[config.mk]
export PLATFORM = ihp-sg13g2
export DESIGN_NAME = alu_iterative
export DESIGN_NICKNAME = d
export VERILOG_FILES = /design/src/rtl/alu_iterative.sv
export SDC_FILE = /design/constraint.sdc
export NUM_CORES = 1
export LEC_CHECK = 0
export ABC_AREA = 1
export BUFFER_PORTS_ARGS = -buffer_cell sg13g2_buf_2
export CAP_MARGIN = 20
export CORE_MARGIN = 20
export CORE_UTILIZATION = 56
export CTS_CLUSTER_SIZE = 6
export DETAILED_ROUTE_END_ITERATION = 8
export GPL_TIMING_DRIVEN = 0
export PLACE_DENSITY = 0.81
export SLEW_MARGIN = 20
export SYNTH_ARGS = -nofsm -noshare
export SYNTH_HDL_FRONTEND = slang
export SYNTH_SLANG_ARGS = --single-unit
export TNS_END_PERCENT = 30
[constraint.sdc]
create_clock -name clk -period 1.7 [get_ports clk]
set_input_delay 0.085 -clock clk [delete_from_list [all_inputs] [get_ports clk]]
set_output_delay 0.085 -clock clk [all_outputs]
set_load 0.05 [all_outputs]
[src/rtl/alu_iterative.sv]
// rtl/alu_iterative.sv - multi-cycle signed ALU, SLICE bits per clock, LSB slice first
module alu_iterative #(
  parameter int WIDTH = 32,
  parameter int SLICE = 4
) (
  input  logic             clk,
  input  logic             rst_n,
  input  logic             in_valid,
  output logic             in_ready,
  input  logic [WIDTH-1:0] src1,
  input  logic [WIDTH-1:0] src2,
  input  logic [3:0]       ALU_control,
  input  logic [2:0]       bonus_control,
  output logic             out_valid,
  input  logic             out_ready,
  output logic [WIDTH-1:0] result,
  output logic             zero,
  output logic             cout,
  output logic             overflow
);
  localparam int N  = WIDTH / SLICE;
  localparam int CW = (N > 1) ? $clog2(N) : 1;
  localparam logic [CW-1:0] LAST = CW'(N - 1);

  localparam logic [3:0] OP_AND  = 4'b0000;
  localparam logic [3:0] OP_OR   = 4'b0001;
  localparam logic [3:0] OP_ADD  = 4'b0010;
  localparam logic [3:0] OP_SUB  = 4'b0110;
  localparam logic [3:0] OP_NOR  = 4'b1100;
  localparam logic [3:0] OP_NAND = 4'b1101;
  localparam logic [3:0] OP_SLT  = 4'b0111;

  typedef enum logic [1:0] {IDLE, RUN, DONE} state_t;

  state_t           state_q, state_d;
  logic [WIDTH-1:0] a_q, a_d, b_q, b_d, acc_q, acc_d;
  logic [3:0]       op_q, op_d;
  logic [2:0]       mode_q, mode_d;
  logic [CW-1:0]    cnt_q, cnt_d;
  logic             carry_q, carry_d, equal_q, equal_d;
  logic [WIDTH-1:0] result_q, result_d;
  logic             zero_q, zero_d, cout_q, cout_d, ovf_q, ovf_d;

  logic [SLICE-1:0] a_s, b_s, b_eff, slice_res;
  logic [SLICE:0]   sum_w;
  logic             is_sub, slice_cout, cin_msb, slice_eq, ovf_w, less, set;
  logic             accept, arith;
  logic [WIDTH-1:0] acc_next, final_res;

  // Slice datapath: operates on the low SLICE bits of the shifting operand registers.
  always_comb begin
    a_s        = a_q[SLICE-1:0];
    b_s        = b_q[SLICE-1:0];
    is_sub     = (op_q == OP_SUB) || (op_q == OP_SLT);
    b_eff      = is_sub ? ~b_s : b_s;
    sum_w      = {1'b0, a_s} + {1'b0, b_eff} + {{SLICE{1'b0}}, carry_q};
    slice_cout = sum_w[SLICE];
    cin_msb    = sum_w[SLICE-1] ^ a_s[SLICE-1] ^ b_eff[SLICE-1];
    ovf_w      = cin_msb ^ slice_cout;
    less       = sum_w[SLICE-1] ^ ovf_w;
    slice_eq   = equal_q & (a_s == b_s);
    arith      = (op_q == OP_ADD) || (op_q == OP_SUB);

    case (op_q)
      OP_AND:                 slice_res = a_s & b_s;
      OP_OR:                  slice_res = a_s | b_s;
      OP_ADD, OP_SUB, OP_SLT: slice_res = sum_w[SLICE-1:0];
      OP_NOR:                 slice_res = ~(a_s | b_s);
      OP_NAND:                slice_res = ~(a_s & b_s);
      default:                slice_res = '0;
    endcase

    case (mode_q)
      3'b000:  set = less;
      3'b001:  set = ~(less | slice_eq);
      3'b010:  set = less | slice_eq;
      3'b011:  set = ~less;
      3'b110:  set = slice_eq;
      3'b100:  set = ~slice_eq;
      default: set = 1'b0;
    endcase

    acc_next  = {slice_res, acc_q[WIDTH-1:SLICE]};
    final_res = (op_q == OP_SLT) ? {{(WIDTH-1){1'b0}}, set} : acc_next;
  end

  always_comb begin
    state_d  = state_q;
    a_d      = a_q;
    b_d      = b_q;
    acc_d    = acc_q;
    op_d     = op_q;
    mode_d   = mode_q;
    cnt_d    = cnt_q;
    carry_d  = carry_q;
    equal_d  = equal_q;
    result_d = result_q;
    zero_d   = zero_q;
    cout_d   = cout_q;
    ovf_d    = ovf_q;
    in_ready = (state_q == IDLE) || ((state_q == DONE) && out_ready);
    accept   = in_valid && in_ready;

    case (state_q)
      IDLE: if (accept) state_d = RUN;
      RUN: begin
        a_d     = a_q >> SLICE;
        b_d     = b_q >> SLICE;
        acc_d   = acc_next;
        carry_d = slice_cout;
        equal_d = slice_eq;
        cnt_d   = cnt_q + 1'b1;
        if (cnt_q == LAST) begin
          state_d  = DONE;
          result_d = final_res;
          zero_d   = (final_res == '0);
          cout_d   = arith & slice_cout;
          ovf_d    = arith & ovf_w;
        end
      end
      DONE: if (out_ready) state_d = accept ? RUN : IDLE;
      default: state_d = IDLE;
    endcase

    if (accept) begin
      a_d     = src1;
      b_d     = src2;
      op_d    = ALU_control;
      mode_d  = bonus_control;
      cnt_d   = '0;
      acc_d   = '0;
      carry_d = (ALU_control == OP_SUB) || (ALU_control == OP_SLT);
      equal_d = 1'b1;
    end
  end

  always_ff @(posedge clk or negedge rst_n) begin
    if (!rst_n) begin
      state_q  <= IDLE;
      a_q      <= '0;
      b_q      <= '0;
      acc_q    <= '0;
      op_q     <= '0;
      mode_q   <= '0;
      cnt_q    <= '0;
      carry_q  <= 1'b0;
      equal_q  <= 1'b1;
      result_q <= '0;
      zero_q   <= 1'b0;
      cout_q   <= 1'b0;
      ovf_q    <= 1'b0;
    end else begin
      state_q  <= state_d;
      a_q      <= a_d;
      b_q      <= b_d;
      acc_q    <= acc_d;
      op_q     <= op_d;
      mode_q   <= mode_d;
      cnt_q    <= cnt_d;
      carry_q  <= carry_d;
      equal_q  <= equal_d;
      result_q <= result_d;
      zero_q   <= zero_d;
      cout_q   <= cout_d;
      ovf_q    <= ovf_d;
    end
  end

  assign out_valid = (state_q == DONE);
  assign result    = result_q;
  assign zero      = zero_q;
  assign cout      = cout_q;
  assign overflow  = ovf_q;

endmodule

==> metrics.yaml, run 1 <==
run_status:
  status: "finished with violations"
  violations: "max-fanout violations, negative setup slack"
timing:
  skew_ns: 0.01374
  rsz0062_at_grt: "true"
  fmax_mhz: 586.3
  drv_slew: 0
  whs_ns: 0.2700
  setup_viol: 1
  drv_fanout: 1
  min_period_over_period: 1.003
  finalHoldViolations: 0
  worst_pin_slew_ns: 0.4439
  final.min_clock_period_ns: 1.706
  slew_headroom: 0.8230
  fin_ws_ns: -0.005553
clocking:
  numCtsBuffers: 49
  clock_tree.buffer_depth: 3
  cts_tree: "done"
  clock_sinks: 141
  path_clk_slew_ns: 0.03
  worst_skew_pair.late_latency_ns: 0.37
  htree_num_levels: 5
  cts-root-buf: "buf_8"
critical_path:
  criticalPathCategory: "flip-flop to flip-flop"
  regToRegSetupSlack_ns: -0.006
  crit_arrival_ns: 1.95
  crit_path_start_kind: "flip-flop"
  path_max_fanout: 8
  crit_path_end_kind: "flip-flop"
  required_ns: 1.95
layout:
  final.fill_count: 674
  n_antenna_cell: 0
  final_nets: 1125
  fin_util: 0.8106
  area_growth_pct: 38.88
  layout-drive-gt1-share: 0.2008
  fin_cells: 1061
die:
  dieArea_mm2: 0.03445
  rows: 37
  fp.dieW_um: 185.6
  die_h_um: 185.6
  start_util: 0.5837
  ios: 112
  taps: 0
  core_mm2: 0.02034
global_routing:
  grt_pass1_wl_um: 48890
  grt_start_max_net_pins: 17
  grt_pass1_vias: 6806
  grt_use_total: 0.1265
  grt_overflow: 0
  grt_antenna_before_repair: 0
worst_hold_path:
  min-delay-path-class: "input pin to async pin"
placement:
  numPortBuffers: 111
  gp_congestion: 0.5600
  post-dp-hpwl_um: 20430
  dpl.cell_count: 899
pwr:
  power_density_mw_per_mm2: 979.1
  ir_drop_v: 0.01592
  p_leak_nw: 410.6
yosys:
  ys_seq_elements: 141
  yosysSeqAreaShare: 0.5818
  synthTopCellsByArea: "dfrbpq_1 58%, o21ai_1 7.6%, nand2_1 5.7%"
  ys_types: 29
  ys.flop_type: "dfrbpq_1"
  syn_area_per_cell_um2: 16.40
  syn_nets: 799
  postSynthCellCount: 724
  synth_most_common_cell: "dfrbpq_1"
  yosys-top-cells-count: "141 x dfrbpq_1, 109 x inv_1, 99 x o21ai_1"
  netlist.area_leader.share: 0.5818
  yosysWarnings: 1
  yosys.area.top_type: "dfrbpq_1"
  syn_area_mm2: 0.01187
routing:
  wirelength_um: 33430
  wl_per_cell_um: 31.51
  ant_nets: 0
  avgViaCountPerCell: 6.648
  drc: 0
  drt_first_iter_violations: 620
  num_vias: 7053
  drtPass1Iterations: 5
run:
  maxCapViolCount: 0
==> worst paths after layout <==
check	start	end	cells after the start
min	rst_n	result[27]	3
min reg2reg	result[0]	result[0]	2
min in group clk	bonus_control[1]	mode_q[1]	4
max reg2reg	op_q[3]	zero	15
max	op_q[3]	zero	15
max in group asynchronous	rst_n	acc_q[23]	5
==> layer usage <==
layer	global-route usage	wire, µm
Metal3	0.1696	12710
Metal5	0	49
Metal2	0.3414	17030
Metal4	0.01708	3643
==> sequential cells by signal, summed over array words and instances (netlist names) <==
signal and flops:
a_q 32, zero 1, equal_q 1, overflow 1, b_q 32, mode_q 3, cout 1, carry_q 1
acc_q 28, result 32, op_q 4, state_q 2, cnt_q 3
==> cell type report <==
cell class / count / area, µm² / share of cell area
timing repair buffer: 276 / 2972 / 0.1802
buffer: 41 / 368.3 / 0.02234
sequential: 141 / 6913 / 0.4192
clock inverter: 13 / 70.76 / 0.004291
inverter: 111 / 622.3 / 0.03774
multi-input combinational: 430 / 4039 / 0.2449
clock buffer: 49 / 1504 / 0.09122
==> report_power, final <==
part	internal (mW)	switching [mW]
sequential	6.51	0.620
combinational	1.69	3.23
clock	2.81	1.29
total	11.0	5.14
==> worst max-delay path, stage by stage (launching register included) <==
cell and delay [ns]:
dfrbpq_2 0.21, inv_8 0.03, nand3_1 0.06, buf_4 0.09, nor2_2 0.10, buf_8 0.11
buf_16 0.07, nor2_2 0.04, nor4_2 0.15, nand3_1 0.15, nor4_2 0.18, and2_1 0.12
nand3_1 0.09, a21oi_2 0.09, nand2_2 0.07, nand2_2 0.03
==> metrics by stage <==
stage | cell area, µm² | total power, mW | setup TNS [ns] | setup slack, ns
2_1_floorplan | 11870 | 9.836 | 0 | 0.2602
5_1_grt | 16490 | 16.74 | -0.3836 | -0.1158
3_3_place_gp | 12880 | 10.92 | -35.10 | -0.2748
4_1_cts | 16250 | 15.62 | 0 | 0.00009970
3_5_place_dp | 13340 | 11.33 | -2.708 | -0.2425
6_report | 16490 | 16.14 | -0.005553 | -0.005553
==> repair_timing <==
item / in CTS / in global routing
resized for setup: 19 / 20
hold buffers: 73 / 0
pin swaps: 9 / 13
endpoints found under the setup margin: 42 / 45
cloned: 0 / 0
setup buffers: 8 / 22
hold endpoints to repair: 74 / 0
==> layout by cell type (no fill, tap or decap), types with 18 or more instances in the layout <==
master,Yosys,final
a22oi_1,49,49
dfrbpq_1,141,138
a21oi_1,25,23
inv_1,109,122
buf_16,0,18
buf_1,30,109
nand2_1,93,89
nand3_1,46,46
o21ai_1,99,99
buf_2,7,127
nor2_1,39,34
dlygate4sd3_1,0,73
buf_8,3,36
==> logic make-up (layout without fill, tap and decap cells) <==
family,after synthesis,count (layout),synth area share
flip-flops,141,141,0.5818
multiplexers,6,6,0.009170
AND/OR/NAND/NOR,223,223,0.1531
buffers and inverters,153,490,0.08421
XOR/XNOR,6,6,0.007336
AO/OA/AOI/OAI,195,195,0.1643
No activity file was read; power rests on OpenSTA's default activity.
==> inputs of run 2 (changes only) <==
--- a/config.mk
+++ b/config.mk
@@ -9,11 +9,11 @@
 export BUFFER_PORTS_ARGS = -buffer_cell sg13g2_buf_2
 export CAP_MARGIN = 20
 export CORE_MARGIN = 20
-export CORE_UTILIZATION = 56
+export CORE_UTILIZATION = 42
 export CTS_CLUSTER_SIZE = 6
 export DETAILED_ROUTE_END_ITERATION = 8
 export GPL_TIMING_DRIVEN = 0
-export PLACE_DENSITY = 0.81
+export PLACE_DENSITY = 0.68
 export SLEW_MARGIN = 20
 export SYNTH_ARGS = -nofsm -noshare
 export SYNTH_HDL_FRONTEND = slang
==> metrics.yaml, run 2 (same netlist as run 1, synthesis figures left out) <==
run_status:
  status: "finished with violations"
  violations: "max-fanout violations"
routing:
  ant_nets: 0  # unchanged
  drc: 0  # unchanged
  num_vias: 6172  # -12%
  wirelength_um: 28690  # -14%
  wl_per_cell_um: 27.32  # -13%
  drtPass1Iterations: 4  # -1
  drt_first_iter_violations: 333  # -46%
  avgViaCountPerCell: 5.878  # -12%
clocking:
  clock_sinks: 141  # unchanged
  clock_tree.buffer_depth: 3  # unchanged
  path_clk_slew_ns: 0.03  # about the same
  numCtsBuffers: 49  # unchanged
  cts-root-buf: "buf_8"
  cts_tree: "done"
  worst_skew_pair.late_latency_ns: 0.37  # about the same
  htree_num_levels: 5  # unchanged
critical_path:
  regToRegSetupSlack_ns: 0.04  # +0.05 ns
  crit_path_top_delay_cell: "dfrbpq_2"
  critPathMaxStageDelay_ns: 0.21  # about the same
  criticalPathCategory: "flip-flop to flip-flop"
  crit_arrival_ns: 1.91  # -0.04 ns
  crit_buf_inv: 4  # unchanged
  required_ns: 1.95  # about the same
  path_common_cell: "nand3_1"
  crit_path_end_kind: "flip-flop"
  crit_path_start_kind: "flip-flop"
  cp_top_family: "simple AND/OR/NAND/NOR gates"
  path_max_fanout: 8  # unchanged
  path_cells: "inv_8, nand3_1, buf_4, nor2_2, buf_8, buf_16, nor2_2, nor4_2, nand3_1, nor4_2, and2_1, nand3_1, a21oi_2, nand2_2, nand2_2"
layout:
  area_growth_pct: 38.13
  final_cell_area_mm2: 0.01640  # -0.54%
  final_nets: 1114  # -0.98%
  final_common_cell: "dfrbpq_1"
  final_cell_mix: "138 x dfrbpq_1, 124 x buf_2, 122 x inv_1, 99 x buf_1, 99 x o21ai_1"
  fin_util: 0.6023  # -0.2083
  n_antenna_cell: 0  # unchanged
  layout-drive-gt1-share: 0.2038  # +0.003056
  fin_cells: 1050  # -1.0%
worst_hold_path:
  min-delay-path-class: "input pin to flip-flop"
timing:
  fin_ws_ns: 0.04352  # +0.04907 ns
  rsz0062_at_grt: "true"
  final.min_clock_period_ns: 1.656  # -0.04907 ns
  drv_slew: 0  # unchanged
  skew_ns: 0.006069  # -0.007667 ns
  worst_pin_slew_ns: 0.4961  # +0.05215 ns
  fmax_mhz: 603.7  # +3.0%
  slew_headroom: 0.8022  # -0.02080
  finalHoldViolations: 0  # unchanged
  setup_viol: 0  # -1
  min_period_over_period: 0.9744  # -0.02887
  drv_fanout: 1  # unchanged
die:
  die_h_um: 208.1  # +12%
  ios: 112  # unchanged
  core_mm2: 0.02723  # +34%
  taps: 0  # unchanged
  fp.dieW_um: 208.1  # +12%
  dieArea_mm2: 0.04332  # +26%
  rows: 43  # +16%
  start_util: 0.4361  # -0.1476
placement:
  gp_congestion: 0.5562  # -0.68%
  numPortBuffers: 111  # unchanged
  post-dp-hpwl_um: 20760  # +1.6%
  placed_cell_area_mm2: 0.01335  # about the same
  dpl.cell_count: 900  # +0.11%
  dpl_worst_slack_ns: -0.2390  # +0.003487 ns
global_routing:
  grt_pass1_vias: 6401  # -6.0%
  grt_use_total: 0.08991  # -0.03660
  grt_overflow: 0  # unchanged
  grt_pass1_wl_um: 43860  # -10%
  grt_antenna_before_repair: 0  # unchanged
  grt_start_max_net_pins: 17  # unchanged
pwr:
  ir_drop_v: 0.02105  # +32%
  p_leak_nw: 820.5  # +100%
  power_density_mw_per_mm2: 956.6  # -2.3%
run:
  maxCapViolCount: 0  # unchanged
run 2: power breakdown:
| group | total, mW | internal (mW) | switching (mW) |
|---|---|---|---|
| Sequential | 7.03 | 6.51 | 0.528 |
| Clock | 4.03 | 2.81 | 1.22 |
| Combinational | 4.63 | 1.67 | 2.95 |
run 2: layout make-up:
cell class / count / area, µm²
inverter: 111 / 618.7
buffer: 42 / 384.7
fill: 1338 / 10830
sequential: 141 / 6913
clock inverter: 13 / 70.76
clock buffer: 49 / 1504
multi-input combinational: 430 / 4046
timing repair buffer: 264 / 2863
run 2: path summary, 6_finish.rpt:
path,start,to,depth (start not counted)
worst max-delay path,op_q[3],zero,15
worst min-delay path,ALU_control[0],op_q[0],4
worst max register to register,op_q[3],zero,15
worst min register to register,acc_q[8],acc_q[4],2
max in group asynchronous,rst_n,b_q[17],5
min in group asynchronous,rst_n,a_q[7],3
run 2: stage by stage:
| step | power [mW] | hold slack [ns] | setup TNS (ns) |
|---|---|---|---|
| finish | 15.69 | 0.2580 | 0 |
| global route | 16.48 | 0.2545 | -0.1511 |
| CTS | 15.57 | 0.2440 | 0 |
| detailed placement | 11.33 | 0.2632 | -2.664 |
| global placement | 11.02 | 0.2601 | -52.52 |
| floorplan | 9.836 | 0.1665 | 0 |
run 2: per-layer routing:
layer / wire length, µm / vias up / track usage
Metal2: 14790 / 2844 / 0.2216
Metal4: 1071 / 0 / 0.003626
Metal1: - / 3183 / -
Metal3: 12830 / 145 / 0.1432
Metal5: 0 / - / 0
run 2: worst min-delay path, delay by kind of cell:
| kind | cells | cell delay, ns |
|---|---|---|
| AO/OA/AOI/OAI | 1 | 0.03 |
| AND/OR/NAND/NOR | 1 | 0.03 |
| buffers and inverters | 2 | 0.41 |
run 2: repair_timing:
action,4_1_cts,5_1_grt
hold buffers,73,0
setup endpoints to repair,43,56
pin swaps,4,14
resized for setup,21,17
setup buffers,5,10
endpoints found under the hold margin,74,0
==> inputs of run 3 (changes only) <==
--- a/config.mk
+++ b/config.mk
@@ -12,7 +12,6 @@
 export CORE_UTILIZATION = 42
 export CTS_CLUSTER_SIZE = 6
 export DETAILED_ROUTE_END_ITERATION = 8
-export GPL_TIMING_DRIVEN = 0
 export PLACE_DENSITY = 0.68
 export SLEW_MARGIN = 20
 export SYNTH_ARGS = -nofsm -noshare
==> constraint.sdc (replaced) <==
create_clock -name clk -period 2.09 [get_ports clk]
set_input_delay 0.1045 -clock clk [delete_from_list [all_inputs] [get_ports clk]]
set_output_delay 0.1045 -clock clk [all_outputs]
set_load 0.05 [all_outputs]
==> metrics.yaml, run 3 (same netlist as run 1, synthesis figures left out) <==
clocking:
  cts-root-buf: "buf_8"
  cts_tree: "done"
  htree_num_levels: 5  # unchanged
  clock_tree.buffer_depth: 3  # unchanged
  path_clk_slew_ns: 0.02  # about the same
  clock_sinks: 141  # unchanged
  numCtsBuffers: 49  # unchanged
  worst_skew_pair.late_latency_ns: 0.37  # about the same
placement:
  dpl_worst_slack_ns: 0.4096  # +0.6486 ns
  placed_cell_area_mm2: 0.01310  # -1.9%
  gp_congestion: 0.5551  # -0.20%
  dpl.cell_count: 875  # -2.8%
  post-dp-hpwl_um: 18740  # -9.7%
  numPortBuffers: 111  # unchanged
critical_path:
  criticalPathCategory: "flip-flop to flip-flop"
  crit_path_top_delay_cell: "buf_1"
  crit_path_end_kind: "flip-flop"
  crit_path_start_kind: "flip-flop"
  cp_top_family: "buffers and inverters"
  crit_buf_inv: 5  # +1
  path_cells: "inv_1, nor2_1, nor2_1, nand2_1, inv_1, nor2_1, inv_1, buf_1, buf_1, o21ai_1"
  required_ns: 2.33  # +0.38 ns
  crit_arrival_ns: 1.95  # +0.04 ns
  regToRegSetupSlack_ns: 0.38  # +0.34 ns
  critPathMaxStageDelay_ns: 0.23  # +0.02 ns
  path_max_fanout: 8  # unchanged
routing:
  num_vias: 5879  # -4.7%
  wl_metal3_um: 11490  # -10%
  drt_first_iter_violations: 256  # -23%
  drtPass1Iterations: 4  # unchanged
  ant_nets: 0  # unchanged
  drc: 0  # unchanged
  wl_per_cell_um: 25.64  # -6.2%
  wl_metal2_um: 13870  # -6.2%
  wl_metal4_um: 559  # -48%
  wirelength_um: 25920  # -9.7%
  highest_layer: "Metal4"
  avgViaCountPerCell: 5.815  # -1.1%
run_status:
  violations: "max-fanout violations"
  status: "finished with violations"
layout:
  area_growth_pct: 33.77
  final_cell_area_mm2: 0.01588  # -3.2%
  final_common_cell: "dfrbpq_1"
  n_antenna_cell: 0  # unchanged
  final.fill_count: 1398  # +4.5%
  fin_util: 0.5833  # -0.01899
  register_area_mm2: 0.006907  # about the same
  final_cell_mix: "141 x dfrbpq_1, 122 x inv_1, 114 x buf_2, 99 x o21ai_1, 93 x nand2_1"
  layout-drive-gt1-share: 0.1731  # -0.03071
  fin_cells: 1011  # -3.7%
  final_nets: 1075  # -3.5%
  multi_input_area_mm2: 0.003966  # -2.0%
global_routing:
  grt_start_max_net_pins: 17  # unchanged
  grt_use_total: 0.08196  # -0.007944
  grt_antenna_before_repair: 0  # unchanged
  grt_pass1_vias: 6176  # -3.5%
  grt_pass1_wl_um: 40610  # -7.4%
  grt_overflow: 0  # unchanged
timing:
  rsz0062_at_grt: "false"
  min_period_over_period: 0.8173  # -0.1571
  skew_ns: 0.01124  # +0.005171 ns
  worst_pin_slew_ns: 0.3997  # -0.09638 ns
  setup_viol: 0  # unchanged
  fmax_mhz: 585.4  # -3.0%
  whs_ns: 0.2808  # +0.02280 ns
  final.setup.tns_ns: 0  # unchanged
  slew_headroom: 0.8406  # +0.03844
  drv_fanout: 1  # unchanged
  drv_slew: 0  # unchanged
  fin_ws_ns: 0.3818  # +0.3383 ns
  final.min_clock_period_ns: 1.708  # +0.05174 ns
  finalHoldViolations: 0  # unchanged
die:
  rows: 43  # unchanged
  core_mm2: 0.02723  # unchanged
  dieArea_mm2: 0.04332  # unchanged
  start_util: 0.4361  # unchanged
  fp.dieW_um: 208.1  # unchanged
  die_h_um: 208.1  # unchanged
  taps: 0  # unchanged
  ios: 112  # unchanged
pwr:
  power_density_mw_per_mm2: 776.8  # -19%
  ir_drop_v: 0.01381  # -34%
  p_leak_nw: 837.0  # +2.0%
  finalPower_mw: 12.34  # -21%
run:
  maxCapViolCount: 0  # unchanged
worst_hold_path:
  min-delay-path-class: "input pin to flip-flop"
==> run 3: cell types whose count changed in the layout (fill, tap and decap cells not counted), sizes merged <==
| cell | delta |
|---|---|
| buf | -40 |
| dlygate4sd3 | +1 |
==> run 3: layer usage <==
layer / global-route usage / up-vias
Metal2: 0.2075 / 2674
Metal4: 0 / 0
Metal5: 0 / -
Metal3: 0.1289 / 114
Metal1: - / 3091
==> run 3: what timing repair did <==
item | CTS | global route
hold endpoints to repair | 76 | 0
hold buffers | 74 | 0
setup buffers | 0 | 0
gates resized for setup | 0 | 0
==> run 3: worst paths after layout <==
| path | start | depth (start not counted) | end |
|---|---|---|---|
| min in group asynchronous | rst_n | 2 | b_q[21] |
| max | state_q[1] | 10 | b_q[27] |
| min | in_valid | 3 | cnt_q[1] |
| max in group asynchronous | rst_n | 5 | b_q[20] |
| max reg2reg | state_q[1] | 10 | b_q[27] |
| min reg2reg | result[21] | 2 | result[21] |
==> run 3: power by group <==
group          switching (mW)  internal [mW]
clock network           0.960           2.28
registers               0.449           5.29
logic                    2.17           1.18
==> run 3: worst reg2reg max path, delay by kind of cell (launching register included) <==
kind | cells | stage delay, ns
AO/OA/AOI/OAI | 1 | 0.09
flip-flops | 1 | 0.18
buffers and inverters | 5 | 0.79
AND/OR/NAND/NOR | 4 | 0.52
==> run 3: area by class of cell <==
cell class              count  area share
multi-input cells         430      0.2497
clock inverters            13    0.004455
clock buffers              49     0.09470
flip-flops and latches    141      0.4349
repair buffers            267      0.1773
inverters                 111     0.03895
